<file path="config.mk">
export PLATFORM = ihp-sg13g2
export DESIGN_NAME = miriscv_mem_arbiter
export DESIGN_NICKNAME = d
export VERILOG_FILES = /design/src/rtl/miriscv_mem_pkg.sv /design/src/rtl/miriscv_starve_cnt.sv /design/src/rtl/miriscv_mem_arbiter.sv
export SDC_FILE = /design/constraint.sdc
export NUM_CORES = 1
export LEC_CHECK = 0
export BUFFER_PORTS_ARGS = -buffer_cell sg13g2_buf_2
export CORE_ASPECT_RATIO = 0.75
export CORE_MARGIN = 22
export CORE_UTILIZATION = 32
export CTS_BUF_LIST = sg13g2_buf_8
export CTS_CLUSTER_DIAMETER = 100
export DETAILED_ROUTE_END_ITERATION = 16
export PLACE_DENSITY = 0.95
export SETUP_SLACK_MARGIN = 0.15
export SLEW_MARGIN = 25
export SYNTH_ARGS = -nofsm -noshare
export SYNTH_HDL_FRONTEND = slang
export SYNTH_SLANG_ARGS = --single-unit
</file>
<file path="constraint.sdc">
create_clock -name clk_i -period 1.6 [get_ports clk_i]
set_clock_uncertainty 0.15 [all_clocks]
set_input_delay 0.32 -clock clk_i [delete_from_list [all_inputs] [get_ports clk_i]]
set_output_delay 0.32 -clock clk_i [all_outputs]
set_load 0.05 [all_outputs]
</file>
<file path="src/rtl/miriscv_mem_pkg.sv">
// ---------------------------------------------------------------------------
// miriscv_mem_pkg
// Shared definitions for the miriscv on-chip RAM arbiter.
//   WORD_BYTES / WORD_SHIFT : bytes per RAM word and byte->word shift
//   owner_e                 : registered response-owner state encoding
//   addr_in_range()         : true when a byte address maps into the RAM
// ---------------------------------------------------------------------------
package miriscv_mem_pkg;

  localparam int unsigned WORD_BYTES = 4;
  localparam int unsigned WORD_SHIFT = $clog2(WORD_BYTES);

  typedef enum logic [2:0] {
    IDLE       = 3'd0,
    RESP_I     = 3'd1,
    RESP_D     = 3'd2,
    RESP_I_ERR = 3'd3,
    RESP_D_ERR = 3'd4
  } owner_e;

  // Low address bits are dropped: misaligned accesses are plain word accesses.
  function automatic logic addr_in_range(input logic [31:0] addr,
                                         input int unsigned ram_size);
    return (addr >> WORD_SHIFT) < ram_size;
  endfunction

endpackage

</file>
<file path="src/rtl/miriscv_starve_cnt.sv">
// ---------------------------------------------------------------------------
// miriscv_starve_cnt
// Saturating count of consecutive cycles the instruction port was denied.
//   clk_i, rst_i : clock, synchronous active-high reset
//   inc_i        : count one more denied cycle (saturates at MAX_WAIT)
//   clr_i        : restart from zero (wins over inc_i)
//   at_max_o     : counter has reached MAX_WAIT
// ---------------------------------------------------------------------------
module miriscv_starve_cnt #(
  parameter int unsigned MAX_WAIT = 4
) (
  input  logic clk_i,
  input  logic rst_i,
  input  logic inc_i,
  input  logic clr_i,
  output logic at_max_o
);

  localparam int unsigned CW = $clog2(MAX_WAIT + 1);

  logic [CW-1:0] cnt_q;
  logic [CW-1:0] cnt_d;

  assign at_max_o = (cnt_q == CW'(MAX_WAIT));

  always_comb begin
    cnt_d = cnt_q;
    if (clr_i) begin
      cnt_d = '0;
    end else if (inc_i && !at_max_o) begin
      cnt_d = cnt_q + CW'(1);
    end
  end

  always_ff @(posedge clk_i) begin
    if (rst_i) begin
      cnt_q <= '0;
    end else begin
      cnt_q <= cnt_d;
    end
  end

endmodule

</file>
<file path="src/rtl/miriscv_mem_arbiter.sv">
// ---------------------------------------------------------------------------
// miriscv_mem_arbiter
// Shares one single-port synchronous RAM between instruction fetch and LSU.
//   clk_i, rst_i        : clock, synchronous active-high reset
//   instr_*             : fetch port  (req/addr in; gnt/rvalid/rdata/err out)
//   data_*              : LSU port    (req/we/be/addr/wdata in;
//                                      gnt/rvalid/rdata/err out)
//   mem_*               : RAM port    (req/we/be/word addr/wdata out; rdata in)
//
// Handshake: a request is accepted in the cycle its gnt is high (gnt is
// combinational from that cycle's req). Every accepted request gets exactly
// one rvalid in the following cycle; there is no back-pressure. A requester
// that is not granted must keep req asserted; no pending state is kept here.
// rdata/err are zero whenever the matching rvalid is low.
//
// Data has priority, except that an instruction request that has been
// denied MAX_WAIT cycles in a row is granted over data.
// ---------------------------------------------------------------------------
module miriscv_mem_arbiter
  import miriscv_mem_pkg::*;
#(
  parameter int unsigned RAM_SIZE = 512,
  parameter int unsigned MAX_WAIT = 4
) (
  input  logic                        clk_i,
  input  logic                        rst_i,
  input  logic                        instr_req_i,
  input  logic [31:0]                 instr_addr_i,
  output logic                        instr_gnt_o,
  output logic                        instr_rvalid_o,
  output logic [31:0]                 instr_rdata_o,
  output logic                        instr_err_o,
  input  logic                        data_req_i,
  input  logic                        data_we_i,
  input  logic [3:0]                  data_be_i,
  input  logic [31:0]                 data_addr_i,
  input  logic [31:0]                 data_wdata_i,
  output logic                        data_gnt_o,
  output logic                        data_rvalid_o,
  output logic [31:0]                 data_rdata_o,
  output logic                        data_err_o,
  output logic                        mem_req_o,
  output logic                        mem_we_o,
  output logic [3:0]                  mem_be_o,
  output logic [$clog2(RAM_SIZE)-1:0] mem_addr_o,
  output logic [31:0]                 mem_wdata_o,
  input  logic [31:0]                 mem_rdata_i
);

  localparam int unsigned AW = $clog2(RAM_SIZE);

  owner_e owner_q, owner_d;
  logic   resp_store_q, resp_store_d;  // pending data response is a store
  logic   instr_in_range, data_in_range;
  logic   at_max;

  // ---------------- grant path (combinational) ----------------
  always_comb begin
    instr_in_range = addr_in_range(instr_addr_i, RAM_SIZE);
    data_in_range  = addr_in_range(data_addr_i, RAM_SIZE);
    instr_gnt_o    = !rst_i && instr_req_i && (at_max || !data_req_i);
    data_gnt_o     = !rst_i && data_req_i && !instr_gnt_o;
  end

  // Out-of-range requests are granted but never reach the RAM.
  always_comb begin
    mem_req_o   = 1'b0;
    mem_we_o    = 1'b0;
    mem_be_o    = 4'h0;
    mem_addr_o  = '0;
    mem_wdata_o = '0;
    if (instr_gnt_o && instr_in_range) begin
      mem_req_o  = 1'b1;
      mem_be_o   = 4'hF;
      mem_addr_o = instr_addr_i[AW+WORD_SHIFT-1:WORD_SHIFT];
    end else if (data_gnt_o && data_in_range) begin
      mem_req_o   = 1'b1;
      mem_we_o    = data_we_i;
      mem_be_o    = data_be_i;
      mem_addr_o  = data_addr_i[AW+WORD_SHIFT-1:WORD_SHIFT];
      mem_wdata_o = data_wdata_i;
    end
  end

  miriscv_starve_cnt #(
    .MAX_WAIT (MAX_WAIT)
  ) u_starve_cnt (
    .clk_i    (clk_i),
    .rst_i    (rst_i),
    .inc_i    (instr_req_i && !instr_gnt_o),
    .clr_i    (!instr_req_i || instr_gnt_o),
    .at_max_o (at_max)
  );

  // ---------------- owner FSM / response path ----------------
  always_ff @(posedge clk_i) begin
    if (rst_i) begin
      owner_q      <= IDLE;
      resp_store_q <= 1'b0;
    end else begin
      owner_q      <= owner_d;
      resp_store_q <= resp_store_d;
    end
  end

  always_comb begin
    owner_d        = IDLE;
    resp_store_d   = 1'b0;
    instr_rvalid_o = 1'b0;
    instr_rdata_o  = '0;
    instr_err_o    = 1'b0;
    data_rvalid_o  = 1'b0;
    data_rdata_o   = '0;
    data_err_o     = 1'b0;

    if (instr_gnt_o) begin
      owner_d = instr_in_range ? RESP_I : RESP_I_ERR;
    end else if (data_gnt_o) begin
      owner_d      = data_in_range ? RESP_D : RESP_D_ERR;
      resp_store_d = data_we_i;
    end

    // A response that falls in a reset cycle is dropped, not delivered late.
    if (!rst_i) begin
      case (owner_q)
        RESP_I: begin
          instr_rvalid_o = 1'b1;
          instr_rdata_o  = mem_rdata_i;
        end
        RESP_I_ERR: begin
          instr_rvalid_o = 1'b1;
          instr_err_o    = 1'b1;
        end
        RESP_D: begin
          data_rvalid_o = 1'b1;
          data_rdata_o  = resp_store_q ? 32'h0 : mem_rdata_i;
        end
        RESP_D_ERR: begin
          data_rvalid_o = 1'b1;
          data_err_o    = 1'b1;
        end
        default: ;
      endcase
    end
  end

endmodule
</file>
<file path="ihp-sg13g2_excerpts/config.mk">
# From ihp-sg13g2/config.mk (excerpt)
# The design's config.mk overrides what is set with ?=.
export DONT_USE_CELLS += \
sg13g2_lgcp_1 \
sg13g2_sighold \
sg13g2_slgcp_1 \
sg13g2_dfrbp_2
export IO_PLACER_V ?= Metal2
export IO_PLACER_H ?= Metal3
export CORE_MARGIN ?= 17.5
export PLACE_DENSITY ?= 0.65
export MIN_ROUTING_LAYER    ?= Metal2
export MAX_ROUTING_LAYER    ?= Metal5
</file>
<file path="ihp-sg13g2_excerpts/tech.lef">
# From ihp-sg13g2/lef/sg13g2_tech.lef (excerpt)
LAYER Metal2
  TYPE ROUTING ;
  DIRECTION VERTICAL ;
  PITCH 0.48 ;
  WIDTH 0.20 ;
END Metal2
LAYER Metal3
  TYPE ROUTING ;
  DIRECTION HORIZONTAL ;
  PITCH 0.42 ;
  WIDTH 0.20 ;
END Metal3
LAYER Metal4
  TYPE ROUTING ;
  DIRECTION VERTICAL ;
  PITCH 0.48 ;
  WIDTH 0.20 ;
END Metal4
LAYER Metal5
  TYPE ROUTING ;
  DIRECTION HORIZONTAL ;
  PITCH 0.42 ;
  WIDTH 0.20 ;
END Metal5
# From ihp-sg13g2/lef/sg13g2_stdcell.lef (excerpt)
SITE CoreSite
  CLASS CORE ;
  SIZE 0.48 BY 3.78 ;
END CoreSite
</file>
<file path="ihp-sg13g2_excerpts/setRC.tcl">
# From ihp-sg13g2/setRC.tcl (excerpt)
# Resistance in kohm and capacitance in pF, per um of wire. Final timing uses extracted values instead.
set_layer_rc -layer Metal2 -resistance 2.53519E-03 -capacitance 1.69121E-04
set_layer_rc -layer Metal3 -resistance 1.54329E-03 -capacitance 1.82832E-04
set_layer_rc -layer Metal4 -resistance 6.31424E-04 -capacitance 1.66454E-04
set_layer_rc -layer Metal5 -resistance 6.84051E-04 -capacitance 8.57431E-05
set_wire_rc -signal -resistance 2.07259E-03 -capacitance 1.73072E-04
set_wire_rc -clock -resistance 2.48603E-03 -capacitance 1.44812E-04
</file>
<file path="ihp-sg13g2_excerpts/cells.lib">
/* Parts of the Liberty data used for synthesis and timing (excerpt, values as in the source).
   Cells: for some kinds of gate, the type with the most total area after synthesis of run 1. Some
   cells of the worst setup path after synthesis of run 1 are included. Delay tables are given for
   some arcs of that path. The other tables are samples, cut to their first index points. Other
   cells, attributes and tables are omitted. */
/* ihp-sg13g2/lib/sg13g2_stdcell_typ_1p20V_25C.lib */
library (sg13g2_stdcell_typ_1p20V_25C) {
  delay_model : table_lookup;
  capacitive_load_unit (1,pf);
  leakage_power_unit : "1pW";
  time_unit : "1ns";
  voltage_unit : "1V";
  nom_temperature : 25;
  nom_voltage : 1.2;
  operating_conditions (sg13g2_stdcell_typ_1p20V_25C) {
    process : 1;
    temperature : 25;
    voltage : 1.2;
  }
  power_lut_template (POWER_7x7ds1) {
    variable_1 : input_transition_time;
    variable_2 : total_output_net_capacitance;
  }
  lu_table_template (TIMING_DELAY_7x7ds1) {
    variable_1 : input_net_transition;
    variable_2 : total_output_net_capacitance;
  }
  cell (sg13g2_a21o_1) {
    area : 12.7008;
    cell_leakage_power : 158.296;
    pin (X) {
      direction : "output";
      function : "((A1*A2)+B1)";
    }
    pin (A1) {
      direction : "input";
      capacitance : 0.00271758;
      rise_capacitance : 0.00270998;
      fall_capacitance : 0.00272519;
    }
    pin (A2) {
      direction : "input";
      capacitance : 0.00280734;
      rise_capacitance : 0.00285139;
      fall_capacitance : 0.00276328;
    }
    pin (B1) {
      direction : "input";
      capacitance : 0.00263163;
      rise_capacitance : 0.00269596;
      fall_capacitance : 0.00256731;
    }
  }
  cell (sg13g2_and2_1) {
    area : 9.072;
    cell_leakage_power : 137.61;
    pin (X) {
      direction : "output";
      function : "(A*B)";
    }
    pin (A) {
      direction : "input";
      capacitance : 0.00254256;
      rise_capacitance : 0.00254437;
      fall_capacitance : 0.00254074;
    }
    pin (B) {
      direction : "input";
      capacitance : 0.00253612;
      rise_capacitance : 0.0025895;
      fall_capacitance : 0.00248274;
    }
  }
  cell (sg13g2_and4_1) {
    area : 14.5152;
    pin (X) {
      direction : "output";
      function : "(A*B*C*D)";
      timing () {
        related_pin : "B";
        timing_sense : positive_unate;
        timing_type : combinational;
        cell_rise (TIMING_DELAY_7x7ds1) {
          index_1 ("0.0186, 0.0966, 0.174, 0.3294, 0.6408, 1.263, 2.5074");
          index_2 ("0.001, 0.0234, 0.039, 0.0648, 0.108, 0.18, 0.3");
          values ( \
            "0.127583, 0.210797, 0.255763, 0.328406, 0.44857, 0.647727, 0.979931", \
            "0.157046, 0.240545, 0.285983, 0.35858, 0.478557, 0.678141, 1.0117", \
            "0.18056, 0.26552, 0.311143, 0.383898, 0.504006, 0.703886, 1.036", \
            "0.217087, 0.304998, 0.350972, 0.42413, 0.544678, 0.744496, 1.07682", \
            "0.270831, 0.3647, 0.411112, 0.48413, 0.604255, 0.804193, 1.13718", \
            "0.345623, 0.453648, 0.501508, 0.574126, 0.69408, 0.894551, 1.22651", \
            "0.453219, 0.583462, 0.636456, 0.712449, 0.833553, 1.03429, 1.36555" \
          );
        }
      }
    }
    pin (A) {
      direction : "input";
      capacitance : 0.00236977;
      rise_capacitance : 0.0023564;
      fall_capacitance : 0.00238314;
    }
    pin (B) {
      direction : "input";
      capacitance : 0.00249579;
      rise_capacitance : 0.00253026;
      fall_capacitance : 0.00246131;
    }
    pin (C) {
      direction : "input";
      capacitance : 0.00249119;
      rise_capacitance : 0.00253497;
      fall_capacitance : 0.00244741;
    }
    pin (D) {
      direction : "input";
      capacitance : 0.00249915;
      rise_capacitance : 0.00255237;
      fall_capacitance : 0.00244592;
    }
  }
  cell (sg13g2_buf_8) {
    area : 23.5872;
    pin (X) {
      direction : "output";
      function : "A";
      timing () {
        related_pin : "A";
        timing_sense : positive_unate;
        timing_type : combinational;
        cell_rise (TIMING_DELAY_7x7ds1) {
          index_1 ("0.0186, 0.0966, 0.174, 0.3294, 0.6408, 1.263, 2.5074");
          index_2 ("0.001, 0.1872, 0.312, 0.5184, 0.864, 1.44, 2.4");
          values ( \
            "0.0558704, 0.128711, 0.172578, 0.244419, 0.365035, 0.565099, 0.898737", \
            "0.0936785, 0.167695, 0.211413, 0.283443, 0.403843, 0.604508, 0.938082", \
            "0.118276, 0.194256, 0.23788, 0.309986, 0.430223, 0.630608, 0.964049", \
            "0.153844, 0.234287, 0.277558, 0.348997, 0.468887, 0.668695, 1.00243", \
            "0.202884, 0.292883, 0.335451, 0.406911, 0.526009, 0.725633, 1.05896", \
            "0.269509, 0.377137, 0.419155, 0.489546, 0.608051, 0.806617, 1.13888", \
            "0.359444, 0.487487, 0.536873, 0.606497, 0.725066, 0.923544, 1.25452" \
          );
        }
      }
    }
    pin (A) {
      direction : "input";
      capacitance : 0.00856578;
      rise_capacitance : 0.00870885;
      fall_capacitance : 0.00842272;
    }
  }
  cell (sg13g2_dfrbpq_1) {
    area : 48.9888;
    cell_leakage_power : 510.516;
    pin (Q) {
      direction : "output";
      function : "IQ";
    }
    pin (CLK) {
      direction : "input";
      capacitance : 0.00276968;
      rise_capacitance : 0.00296935;
      fall_capacitance : 0.00253673;
    }
    pin (D) {
      direction : "input";
      capacitance : 0.00141962;
      rise_capacitance : 0.00140953;
      fall_capacitance : 0.00142972;
    }
    pin (RESET_B) {
      direction : "input";
      capacitance : 0.00508666;
      rise_capacitance : 0.00509659;
      fall_capacitance : 0.00507838;
    }
    ff (IQ,IQN) {
      clear : "RESET_B'";
      clocked_on : "CLK";
      next_state : "D";
    }
  }
  cell (sg13g2_nand2b_1) {
    area : 9.072;
    cell_leakage_power : 128.618;
    pin (Y) {
      direction : "output";
      function : "!(!A_N*B)";
    }
    pin (A_N) {
      direction : "input";
      capacitance : 0.00224218;
      rise_capacitance : 0.0022721;
      fall_capacitance : 0.00221226;
    }
    pin (B) {
      direction : "input";
      capacitance : 0.00302537;
      rise_capacitance : 0.00314371;
      fall_capacitance : 0.00290704;
    }
  }
  cell (sg13g2_nor2_1) {
    area : 7.2576;
    cell_leakage_power : 82.9235;
    pin (Y) {
      direction : "output";
      function : "!(A+B)";
      internal_power () {
        related_pin : "B";
        rise_power (POWER_7x7ds1) {
          index_1 ("0.0186, 0.0966");
          index_2 ("0.001, 0.0234");
          values ( \
            "0.00214703, 0.00254861", \
            "0.00206685, 0.00230515" \
          );
        }
      }
    }
    pin (A) {
      direction : "input";
      capacitance : 0.00304068;
      rise_capacitance : 0.00301218;
      fall_capacitance : 0.00306918;
    }
    pin (B) {
      direction : "input";
      capacitance : 0.00291906;
      rise_capacitance : 0.00299277;
      fall_capacitance : 0.00284534;
    }
  }
  cell (sg13g2_nor4_1) {
    area : 10.8864;
    pin (Y) {
      direction : "output";
      function : "!(A+B+C+D)";
      timing () {
        related_pin : "A";
        timing_sense : negative_unate;
        timing_type : combinational;
        cell_rise (TIMING_DELAY_7x7ds1) {
          index_1 ("0.0186, 0.0966, 0.174, 0.3294, 0.6408, 1.263, 2.5074");
          index_2 ("0.001, 0.0234, 0.039, 0.0648, 0.108, 0.18, 0.3");
          values ( \
            "0.11587, 0.382602, 0.56597, 0.868755, 1.37557, 2.22015, 3.62772", \
            "0.141161, 0.408673, 0.592505, 0.895954, 1.40331, 2.24826, 3.6561", \
            "0.158012, 0.427982, 0.612178, 0.915749, 1.42368, 2.26837, 3.67606", \
            "0.18102, 0.462158, 0.646941, 0.950795, 1.46273, 2.30383, 3.71338", \
            "0.208862, 0.519243, 0.710474, 1.01744, 1.52613, 2.37165, 3.78028", \
            "0.236476, 0.607658, 0.814623, 1.13724, 1.65633, 2.50466, 3.91235", \
            "0.267911, 0.735866, 0.97832, 1.33281, 1.88841, 2.76148, 4.1777" \
          );
        }
      }
    }
    pin (A) {
      direction : "input";
      capacitance : 0.00298675;
      rise_capacitance : 0.0029524;
      fall_capacitance : 0.00302109;
    }
    pin (B) {
      direction : "input";
      capacitance : 0.003003;
      rise_capacitance : 0.00299387;
      fall_capacitance : 0.00301212;
    }
    pin (C) {
      direction : "input";
      capacitance : 0.00297233;
      rise_capacitance : 0.00298617;
      fall_capacitance : 0.00295848;
    }
    pin (D) {
      direction : "input";
      capacitance : 0.00283259;
      rise_capacitance : 0.00292446;
      fall_capacitance : 0.00274073;
    }
  }
}
</file>
# Cells and area after synthesis of run 1, for the excerpt's cell types
synth_cell_usage:
  columns: ["lib_cell", "n", "total_area_um2"]
  rows:
  - ["nor2_1", 70, 508.0]
  - ["dfrbpq_1", 7, 342.9]
  - ["and2_1", 37, 335.7]
  - ["nand2b_1", 34, 308.4]
  - ["nor4_1", 18, 196.0]
  - ["a21o_1", 14, 177.8]
  - ["buf_8", 4, 94.3]
  - ["and4_1", 2, 29.0]
  - ["types not in the excerpt (17)", 55, 457.2]
  - ["all cells", 241, 2449.4]

# Slew, load and delay along the worst setup path after synthesis of run 1
# No wires, ideal clock.
synth_launch:
  path_kind: "input to output"
  port_arrival_ns: 0.3200
synth_arcs:
  columns: ["lib_cell", "arc", "edges", "in_slew_ns", "load_pF", "arc_delay_ns"]
  rows:
  - ["nor4_1", "A -> Y", "fall -> rise", 0.0000, 0.0025, 0.1281]
  - ["and4_1", "C -> X", "rise -> rise", 0.1054, 0.0054, 0.1830]
  - ["and4_1", "B -> X", "rise -> rise", 0.0490, 0.0027, 0.1453]
  - ["buf_2", "A -> X", "rise -> rise", 0.0391, 0.0201, 0.0953]
  - ["buf_8", "A -> X", "rise -> rise", 0.0527, 0.0274, 0.0828]
  - ["a21o_1", "A2 -> X", "rise -> rise", 0.0286, 0.0500, 0.2342]
synth_path_end:
  arrival_ns: 1.1886
  required_time_ns: 1.1300
  setup_slack_ns: -0.0586

==> results of run 1 <==
through the flow:
stage | hold slack, ps | setup TNS [ps]
after floorplan | 148 | -4.97
after CTS | 150 | -8120
after detailed placement | 181 | -11260
after global placement | 171 | -8400
what timing repair did:
item | 4_1_cts
gates resized for setup | 221
endpoints found under the setup margin | 108
pin swaps | 14
setup buffers | 8
kinds of logic after synthesis:
kind of cell    after synthesis
other cells                   1
buf+inv                      33
xor+xnor                      2
flops                         7
compound gates               18
simple gates                180
==> impl_metrics.toml, run 1 <==
[placement]
placed_area_sq_um = 5190
dp_cells = 522
place_ws_ps = -266
hpwlAfterDp_um = 13700
gp_congestion = 0.643
portBuffers = 249

[status]
error_message = "[ERROR DPL-0038] Utilization greater than 100%, impossible to legalize"
lastStage = "5_1_grt"
status = "aborted with a tool error"

[logic_synthesis]
synth_area_sq_um = 2450
synth_most_common_cell = "nor2_1"
synth_top_cells_by_area = "nor2_1 21%, dfrbpq_1 14%, and2_1 14%, nand2b_1 13%, nor4_1 8.0%"
synth_comb_area_leader = "simple AND/OR/NAND/NOR gates"
syn_inst = 241
yosys_warnings = 1
synth_simple_gate_area_share_pct = 63.8
synthXorXnorAreaFrac_pct = 1.19
netlist.area_leader.share_pct = 20.7
ys_seq_elements = 7
yosys.area.top_type = "nor2_1"
seq_area_frac_synth_pct = 14.0
ys_types = 25
yosys-top-cells-count = "70 x nor2_1, 37 x and2_1, 34 x nand2b_1"
synth_ff_type = "dfrbpq_1"
muxShareOfSynthArea_pct = 0
synth_compound_area_share_pct = 8.74
syn_area_per_cell_sq_um = 10.2

[die]
dieWidth_um = 145
die_h_um = 120
rows = 19
io_pins = 254
initial_utilization_pct = 33.8

[clock_tree]
clockRootBuffer = "buf_8"
numCtsBuffers = 3
h-tree-depth = 1
cts_sinks = 7
hold_buffers = 0
cts_buffer_depth = 2

[sta]
worst-endpoint-pin-kind = "output port"
grt_worst_setup_endpoint = "mem_be_o[2]"

[global_route]
grt_max_degree = 9
==> run 2, diff against run 1 <==
Settings changed: CORE_AREA set to 22 22 113 116, CORE_ASPECT_RATIO 0.75 to not set, CORE_MARGIN 22 to not set, CORE_UTILIZATION 32 to not set, CTS_BUF_LIST sg13g2_buf_8 to not set, CTS_CLUSTER_DIAMETER 100 to not set, DIE_AREA set to 0 0 135 138, PLACE_DENSITY 0.95 to not set, PLACE_DENSITY_LB_ADDON set to 0.15, SETUP_SLACK_MARGIN 0.15 to not set.
==> run 2 against run 1 <==
The flow now finishes, with violations (negative setup slack). Synthesized area did not move. Synthesized cell count did not move.
==> impl_metrics.toml, run 2 <==
[status]
status = "finished with violations"
violations = "negative setup slack"

[final_layout]
fin_util_pct = 79.7
drive_gt1_share_pct = 65.1
reg_top3 = "owner_q (3), u_starve_cnt.cnt_q (3), resp_store_q (1)"
nNetsFinal = 674
layout_commonest_cell = "buf_2"
syn2layout_area_growth_pct = 168
final_cell_mix = "190 x buf_2, 72 x buf_8, 58 x nor2_1"
diodes = 0
fill_cells = 339

[logic_synthesis]
syn_area_per_cell_sq_um = 10.2
yosys_warnings = 1
netlist.area_leader.share_pct = 20.7
synth_ff_type = "dfrbpq_1"
synth_most_common_cell = "nor2_1"
yosys.area.top_type = "nor2_1"
ys_seq_elements = 7
seq_area_frac_synth_pct = 14.0
synth_area_sq_um = 2450
synth_top_cells_by_area = "nor2_1 21%, dfrbpq_1 14%, and2_1 14%, nand2b_1 13%, nor4_1 8.0%"
syn_inst = 241
yosys-top-cells-count = "70 x nor2_1, 37 x and2_1, 34 x nand2b_1"
ys_types = 25

[drt]
drc = 0
dr_wl_metal3_um = 6480
drtIter0Drc = 207
vias_per_cell = 5.13
via_count = 2747
ant_nets = 0
drt-total-wl_um = 17300
wl_metal2_um = 9800
dr_wl_metal4_um = 972
wl_per_cell_um = 32.2
dr.pass1.iters = 4

[power]
p_per_area_nw_per_um2 = 101
vdd_drop_max_mv = 2.68
p_leak_nw = 200
finalPower_w = 0.000662

[placement]
portBuffers = 249
gp_congestion = 0.641
hpwlAfterDp_um = 12600

[setup_path]
cp.arrival_ps = 1400
reg2reg_slack_ps = 370
cp.required_ps = 1130
critPathMaxFanout = 6
critPathKind = "input pin to primary output"
end_kind = "primary output"
r2r_cells = 7
worst_setup_path_start_kind = "input pin"

[clock_tree]
clock_latency_ps = 160
clk_pin_slew_ps = 40
clockRootBuffer = "buf_4"
numCtsBuffers = 3
cts_tree = "built"
cts_buffer_depth = 2
h-tree-depth = 1
cts_sinks = 7

[hold_path]
hold_path.class = "flip-flop to flip-flop"
holdPathStages = 2

[sta]
setup_viol_count_final = 47
grt_setup_unrepaired = "true"
drv_fanout = 0
period_share_pct = 117
hold_viol = 0
min_period_ps = 1870
worst_pin_slew_ps = 186
final_max_slew_viol_count = 0
finalWorstSetupSlack_ps = -268
max_slew_margin_pct = 92.6
fmax_mhz = 535

[die]
dieWidth_um = 135
initial_utilization_pct = 29.8
die_area_sq_um = 18600
rows = 24
core-area_sq_um = 8230
taps = 0
io_pins = 254
die_h_um = 138

[global_route]
grt_pass1_wl_um = 21500
overflow = 0
grt_max_degree = 9
track_usage_pct = 10.9
antenna_found_initial = 0
grt_pass1_vias = 2602

[job]
drv_cap = 0
[run 2: cell counts after synthesis]
Identical to the previous run, type by type.
[run 2: what timing repair did]
item	4_1_cts	5_1_grt
endpoints found under the setup margin	63	107
gates resized for setup	124	61
hold buffers	0	0
hold endpoints to repair	0	0
setup buffers	5	9
pin swaps	16	14
[run 2: worst paths after layout]
check                                     startpoint                                 end
setup / recovery                     data_addr_i[26]                       mem_addr_o[1]
hold / removal    u_starve_cnt.cnt_q[2]$_SDFFE_PP0P_  u_starve_cnt.cnt_q[2]$_SDFFE_PP0P_
setup reg to reg  u_starve_cnt.cnt_q[2]$_SDFFE_PP0P_               owner_q[1]$_SDFF_PP0_
hold reg to reg   u_starve_cnt.cnt_q[2]$_SDFFE_PP0P_  u_starve_cnt.cnt_q[2]$_SDFFE_PP0P_
[run 2: per-stage QoR]
stage          std cells  setup slack (ps)  hold slack (ps)  TNS, ps  cell area (sq um)
2_1_floorplan        247             -22.1              148     -128               2570
3_3_place_gp         519              -267              173   -10780               5030
3_5_place_dp         519              -278              178   -11200               5030
4_1_cts              528              -174              189    -6120               6110
5_1_grt              536              -308              223   -12520               6560
6_report             536              -268              189   -10030               6560
[run 2: cell type report]
type | count | area (sq um) | area share, %
Clock buffer | 3 | 43.5 | 0.664
Clock inverter | 1 | 5.44 | 0.0830
Inverter | 13 | 70.8 | 1.08
Multi-Input combinational cell | 200 | 2120 | 32.3
Sequential cell | 7 | 343 | 5.23
Tie cell | 7 | 50.8 | 0.775
Timing Repair Buffer | 305 | 3930 | 59.9
[run 2: power breakdown]
group / switching [W] / internal [W] / total (W)
Clock: 0.0000427 / 0.0000703 / 0.000113
Sequential: 0.00000283 / 0.000243 / 0.000245
Combinational: 0.000146 / 0.000157 / 0.000303
[run 2: cells by family after synthesis]
kind of cell           synth area share [%]
AND/OR/NAND/NOR                        63.8
buffers and inverters                  12.0
AO/OA/AOI/OAI                          8.74
flip-flops                             14.0
XOR/XNOR                               1.19
other                                 0.296
[run 2: critical path, cell delays in order]
cell	delay, ps
buf_8	60
nor4_2	190
nand4_1	200
buf_2	150
buf_8	90
nor4_2	140
a21o_1	130
buf_8	100
[run 2: per-layer routing]
| layer | part of all wire (%) | up-vias | track usage, % |
|---|---|---|---|
| Metal1 | - | 1354 | - |
| Metal2 | 57 | 1289 | 29.4 |
| Metal3 | 38 | 104 | 15.3 |
| Metal4 | 5.6 | 0 | 0.594 |
| Metal5 | 0 | - | 0 |
Note: power is estimated with default switching activity, not from simulation.
==> run 3, diff against run 2 <==
Settings changed: CORE_AREA 22 22 113 116 to 24 24 115 118, DIE_AREA 0 0 135 138 to 0 0 139 142.
==> run 3 against run 2 <==
The run still ends with negative setup slack unresolved. Count of clock-buffer cells in the layout is the same. Combinational power is essentially flat. Register-to-register slack is essentially flat. Hold slack gained 48 ps. Via count grew 0.47%. Critical path depth grew 1. Global-route usage shrank 0.26 points. Fmax grew 2.8%. Non-clock buffer count shrank 2. Critical endpoint is now mem_addr_o[2].
==> impl_metrics.toml, run 3 (synthesis gave the netlist of run 2 again) <==
[status]
status = "finished with violations"
violations = "negative setup slack"

[clock_tree]
clock_latency_ps = 160
clk_pin_slew_ps = 30
cts_buffer_depth = 2
numCtsBuffers = 3
cts_sinks = 7
clockRootBuffer = "buf_4"
h-tree-depth = 1
cts_tree = "built"

[placement]
hpwlAfterDp_um = 13200
dp_cells = 521
gp_congestion = 0.635
portBuffers = 249

[power]
p_leak_nw = 200
p_per_area_nw_per_um2 = 101
finalPower_w = 0.000663
vdd_drop_max_mv = 2.81

[final_layout]
fin_util_pct = 80.0
nNetsFinal = 672
layout_commonest_cell = "buf_2"
final_cell_mix = "191 x buf_2, 74 x buf_8, 58 x nor2_1"
syn2layout_area_growth_pct = 169
drive_gt1_share_pct = 65.4
reg_top3 = "owner_q (3), u_starve_cnt.cnt_q (3), resp_store_q (1)"
diodes = 0
stdcell_count = 534

[hold_path]
min_from = "data_we_i"
hold_path.class = "input pin to flip-flop"
hold_end = "resp_store_q$_SDFF_PP0_"
holdPathStages = 4

[job]
drv_cap = 0

[die]
initial_utilization_pct = 29.8
rows = 24
dieWidth_um = 139
io_pins = 254
die_h_um = 142
taps = 0
core-area_sq_um = 8230
die_area_sq_um = 19700

[setup_path]
path_buf_inv = 5
r2r_cells = 7
reg2reg_to = "owner_q[1]$_SDFF_PP0_"
cp_top_family = "buffers and inverters"
cp-startpoint = "data_addr_i[12]"
critPathKind = "input pin to primary output"
reg2reg_slack_ps = 380
path_common_cell = "buf_2"
cp.arrival_ps = 1350
cp.required_ps = 1130
slowest_stage = "nor4_2"
r2r-start = "u_starve_cnt.cnt_q[1]$_SDFFE_PP0P_"
crit_path_max_incr_delay_ps = 160
cp_cell_sequence = "buf_2 -> nor3_1 -> nand4_1 -> buf_2 -> buf_2 -> buf_8 -> nor4_2 -> a21o_1 -> buf_8"
worst_setup_path_start_kind = "input pin"
end_kind = "primary output"
critPathMaxFanout = 7

[sta]
fmax_mhz = 550
drv_fanout = 0
finalWorstSetupSlack_ps = -217
max_slew_margin_pct = 91.4
worst_pin_slew_ps = 216
hold_viol = 0
period_share_pct = 114
min_period_ps = 1820
setup-tns-final_ps = -7470
grt_setup_unrepaired = "true"
setup_viol_count_final = 48
final_max_slew_viol_count = 0

[drt]
vias_per_cell = 5.17
dr.pass1.iters = 4
ant_nets = 0
via_count = 2760
drtIter0Drc = 306
drc = 0
drt-total-wl_um = 17700
wl_per_cell_um = 33.1

[global_route]
grt_use_metal3_pct = 14.7
grt_use_metal2_pct = 29.7
overflow = 0
top_usage_layer = "Metal2"
grt_max_degree = 9
grt_pass1_wl_um = 22000
grt_util_metal4_pct = 0.143
grt_pass1_vias = 2646
track_usage_pct = 10.6
antenna_found_initial = 0
[run 3: metal layers]
metal	vias up	wire length [um]	share of wire (%)
Metal1	1349	-	-
Metal2	1292	10400	59
Metal3	119	6540	37
Metal4	0	743	4.2
Metal5	-	0	0
[run 3: repair_timing]
action,in CTS,in global routing
endpoints found under the hold margin,0,0
pin swaps,31,12
setup endpoints to repair,87,96
resized for setup,129,64
hold buffers,0,0
setup buffers,8,1
[run 3: layout make-up]
class	instances	area [sq um]
clock buffer	3	43.5
timing repair buffer	303	3960
clock inverter	1	5.44
inverter	13	70.8
fill	329	1650
multi-input combinational	200	2100
tie	7	50.8
sequential	7	345
[run 3: where the power goes]
group          total (W)  internal (W)  switching [W]
clock network   0.000114     0.0000703      0.0000439
logic           0.000303      0.000159       0.000145
registers       0.000246      0.000243     0.00000258
total           0.000663      0.000472       0.000191
[run 3: how the worst max path moves through the flow]
| stage | end | slack [ps] | cells past startpoint |
|---|---|---|---|
| floorplan | mem_be_o[0] | -20 | 6 |
| global placement | mem_addr_o[6] | -300 | 8 |
| detailed placement | mem_wdata_o[23] | -300 | 8 |
| CTS | mem_be_o[3] | -150 | 9 |
| global route | mem_be_o[2] | -290 | 9 |
| finish | mem_addr_o[2] | -220 | 9 |
[run 3: per-stage QoR]
step           worst slack [ps]  instance area [sq um]  hold slack, ps
2_1_floorplan             -22.1                   2570             148
5_1_grt                    -285                   6580             253
3_3_place_gp               -300                   5000             225
6_report                   -217                   6580             237
4_1_cts                    -154                   6140             224
3_5_place_dp               -300                   5000             247
[run 3: worst min-delay path: stages]
cell and delay, ps:
buf_2 60, inv_1 30, nor2_1 50, buf_1 60
==> run 4, diff against run 3 <==
--- a/config.mk
+++ b/config.mk
@@ -7,3 +7,2 @@
 export LEC_CHECK = 0
-export BUFFER_PORTS_ARGS = -buffer_cell sg13g2_buf_2
 export CORE_AREA = 24 24 115 118
@@ -11,3 +10,4 @@
 export DIE_AREA = 0 0 139 142
-export PLACE_DENSITY_LB_ADDON = 0.15
+export DONT_BUFFER_PORTS = 1
+export PLACE_DENSITY = 0.43
 export SLEW_MARGIN = 25
==> constraint.sdc (replaced) <==
create_clock -name clk_i -period 1.6 [get_ports clk_i]
set_clock_uncertainty 0.15 [all_clocks]
set_input_delay 0 -clock clk_i [delete_from_list [all_inputs] [get_ports clk_i]]
set_output_delay 0 -clock clk_i [all_outputs]
set_load 0.05 [all_outputs]
==> run 4 against run 3 <==
The run now ends clean. Hold slack got worse by 230 ps. Via count fell by 30%. Critical path depth down 3. Combinational power fell by 54%. Sequential power hardly changed. Clock power barely moved. Sequential share of layout area is 3.9 points higher.
==> impl_metrics.toml, run 4 (synthesis gave the netlist of run 2 again) <==
[status]
status = "finished clean"

[placement]
hpwlAfterDp_um = 11700
place_ws_ps = 206
portBuffers = 0
gp_congestion = 0.690

[sta]
worst_pin_slew_ps = 464
period_share_pct = 95.5
setup_viol_count_final = 0
finalWorstSetupSlack_ps = 71.9
fmax_mhz = 654
max_slew_margin_pct = 81.5
hold_slack_ps = 7.52
drv_fanout = 0
grt_setup_unrepaired = "false"
hold_viol = 0
final_max_slew_viol_count = 0
setup-tns-final_ps = 0
min_period_ps = 1530

[global_route]
grt_pass1_vias = 1957
grt_use_metal3_pct = 14.6
grt_pass1_wl_um = 17000
grt_max_degree = 38
overflow = 0
antenna_found_initial = 0
grt_util_metal4_pct = 0
track_usage_pct = 8.31
grt_use_metal2_pct = 19.2
top_usage_layer = "Metal2"

[power]
finalPower_w = 0.000498
vdd_drop_max_mv = 0.904
p_leak_nw = 304
p_per_area_nw_per_um2 = 133

[clock_tree]
clk_pin_slew_ps = 30
cts_buffer_depth = 2
cts_tree = "built"
numCtsBuffers = 3
clock_latency_ps = 160
h-tree-depth = 1
clockRootBuffer = "buf_4"
cts_sinks = 7

[drt]
ant_nets = 0
drc = 0
drt-total-wl_um = 12800
drtIter0Drc = 115
wl_per_cell_um = 35.6
dr.pass1.iters = 4
via_count = 1936
vias_per_cell = 5.41

[die]
dieWidth_um = 139
taps = 0
rows = 24
initial_utilization_pct = 29.8
die_area_sq_um = 19700
die_h_um = 142
core-area_sq_um = 8230
io_pins = 254

[setup_path]
end_kind = "flip-flop"
cp.arrival_ps = 1430
cp.required_ps = 1500
critPathKind = "input pin to flip-flop"
worst_setup_path_start_kind = "input pin"
cp_cell_sequence = "dlygate4sd3_1 -> nor2_2 -> dlygate4sd3_1 -> nand3_1 -> dlygate4sd3_1 -> a21o_1"
critPathMaxFanout = 2
path_common_cell = "dlygate4sd3_1"
crit_path_max_incr_delay_ps = 410
slowest_stage = "dlygate4sd3_1"

[final_layout]
nNetsFinal = 496
drive_gt1_share_pct = 11.5
reg_top3 = "owner_q (3), u_starve_cnt.cnt_q (3), resp_store_q (1)"
layout_commonest_cell = "buf_1"
diodes = 0
ff_latch_area_sq_um = 343
fin_util_pct = 45.6
final_cell_mix = "83 x buf_1, 69 x nor2_1, 37 x and2_1"
syn2layout_area_growth_pct = 53.3
fill_cells = 535
multi_input_area_sq_um = 1810

[hold_path]
hold_path.class = "input pin to primary output"

[job]
drv_cap = 0
run 4: final timing paths:
kind,from,endpoint,slack (ps),cells past startpoint
min,data_wdata_i[5],mem_wdata_o[5],8,2
max reg2reg,u_starve_cnt.cnt_q[1]$_SDFFE_PP0P_,owner_q[1]$_SDFF_PP0_,460,6
min reg2reg,u_starve_cnt.cnt_q[2]$_SDFFE_PP0P_,u_starve_cnt.cnt_q[2]$_SDFFE_PP0P_,190,2
max,instr_addr_i[18],owner_q[1]$_SDFF_PP0_,70,6
run 4: timing repair:
action	CTS	global route
setup buffers	0	2
hold buffers	9	0
hold endpoints to repair	6	0
gates resized for setup	0	2
endpoints found under the setup margin	0	9
run 4: worst max-delay path, delay by kind of cell:
family          cells  cell delay (ps)
simple gates        2              150
buf+inv             3             1160
compound gates      1              120
run 4: area by class of cell:
| cell class | instances | share of cell area [%] |
|---|---|---|
| tie | 7 | 1.35 |
| clock buffer | 3 | 1.16 |
| timing repair buffer | 127 | 38.1 |
| multi-input combinational | 200 | 48.2 |
| sequential | 7 | 9.13 |
| clock inverter | 1 | 0.145 |
| inverter | 13 | 1.88 |
run 4: metrics by stage:
stage,instances,instance area [sq um]
3_3_place_gp,343,3540
3_5_place_dp,343,3540
5_1_grt,358,3750
2_1_floorplan,247,2490
6_report,358,3750
4_1_cts,356,3730
run 4: metal layers:
| metal | routed length [um] | share of wire, % | vias up |
|---|---|---|---|
| Metal1 | - | - | 995 |
| Metal2 | 6290 | 49 | 906 |
| Metal3 | 6290 | 49 | 35 |
| Metal4 | 177 | 1.4 | 0 |
| Metal5 | 0 | 0 | - |
run 4: report_power, final:
group / internal, W / switching (W)
registers: 0.000243 / 0.00000313
clock network: 0.0000703 / 0.0000432
logic: 0.0000497 / 0.0000885
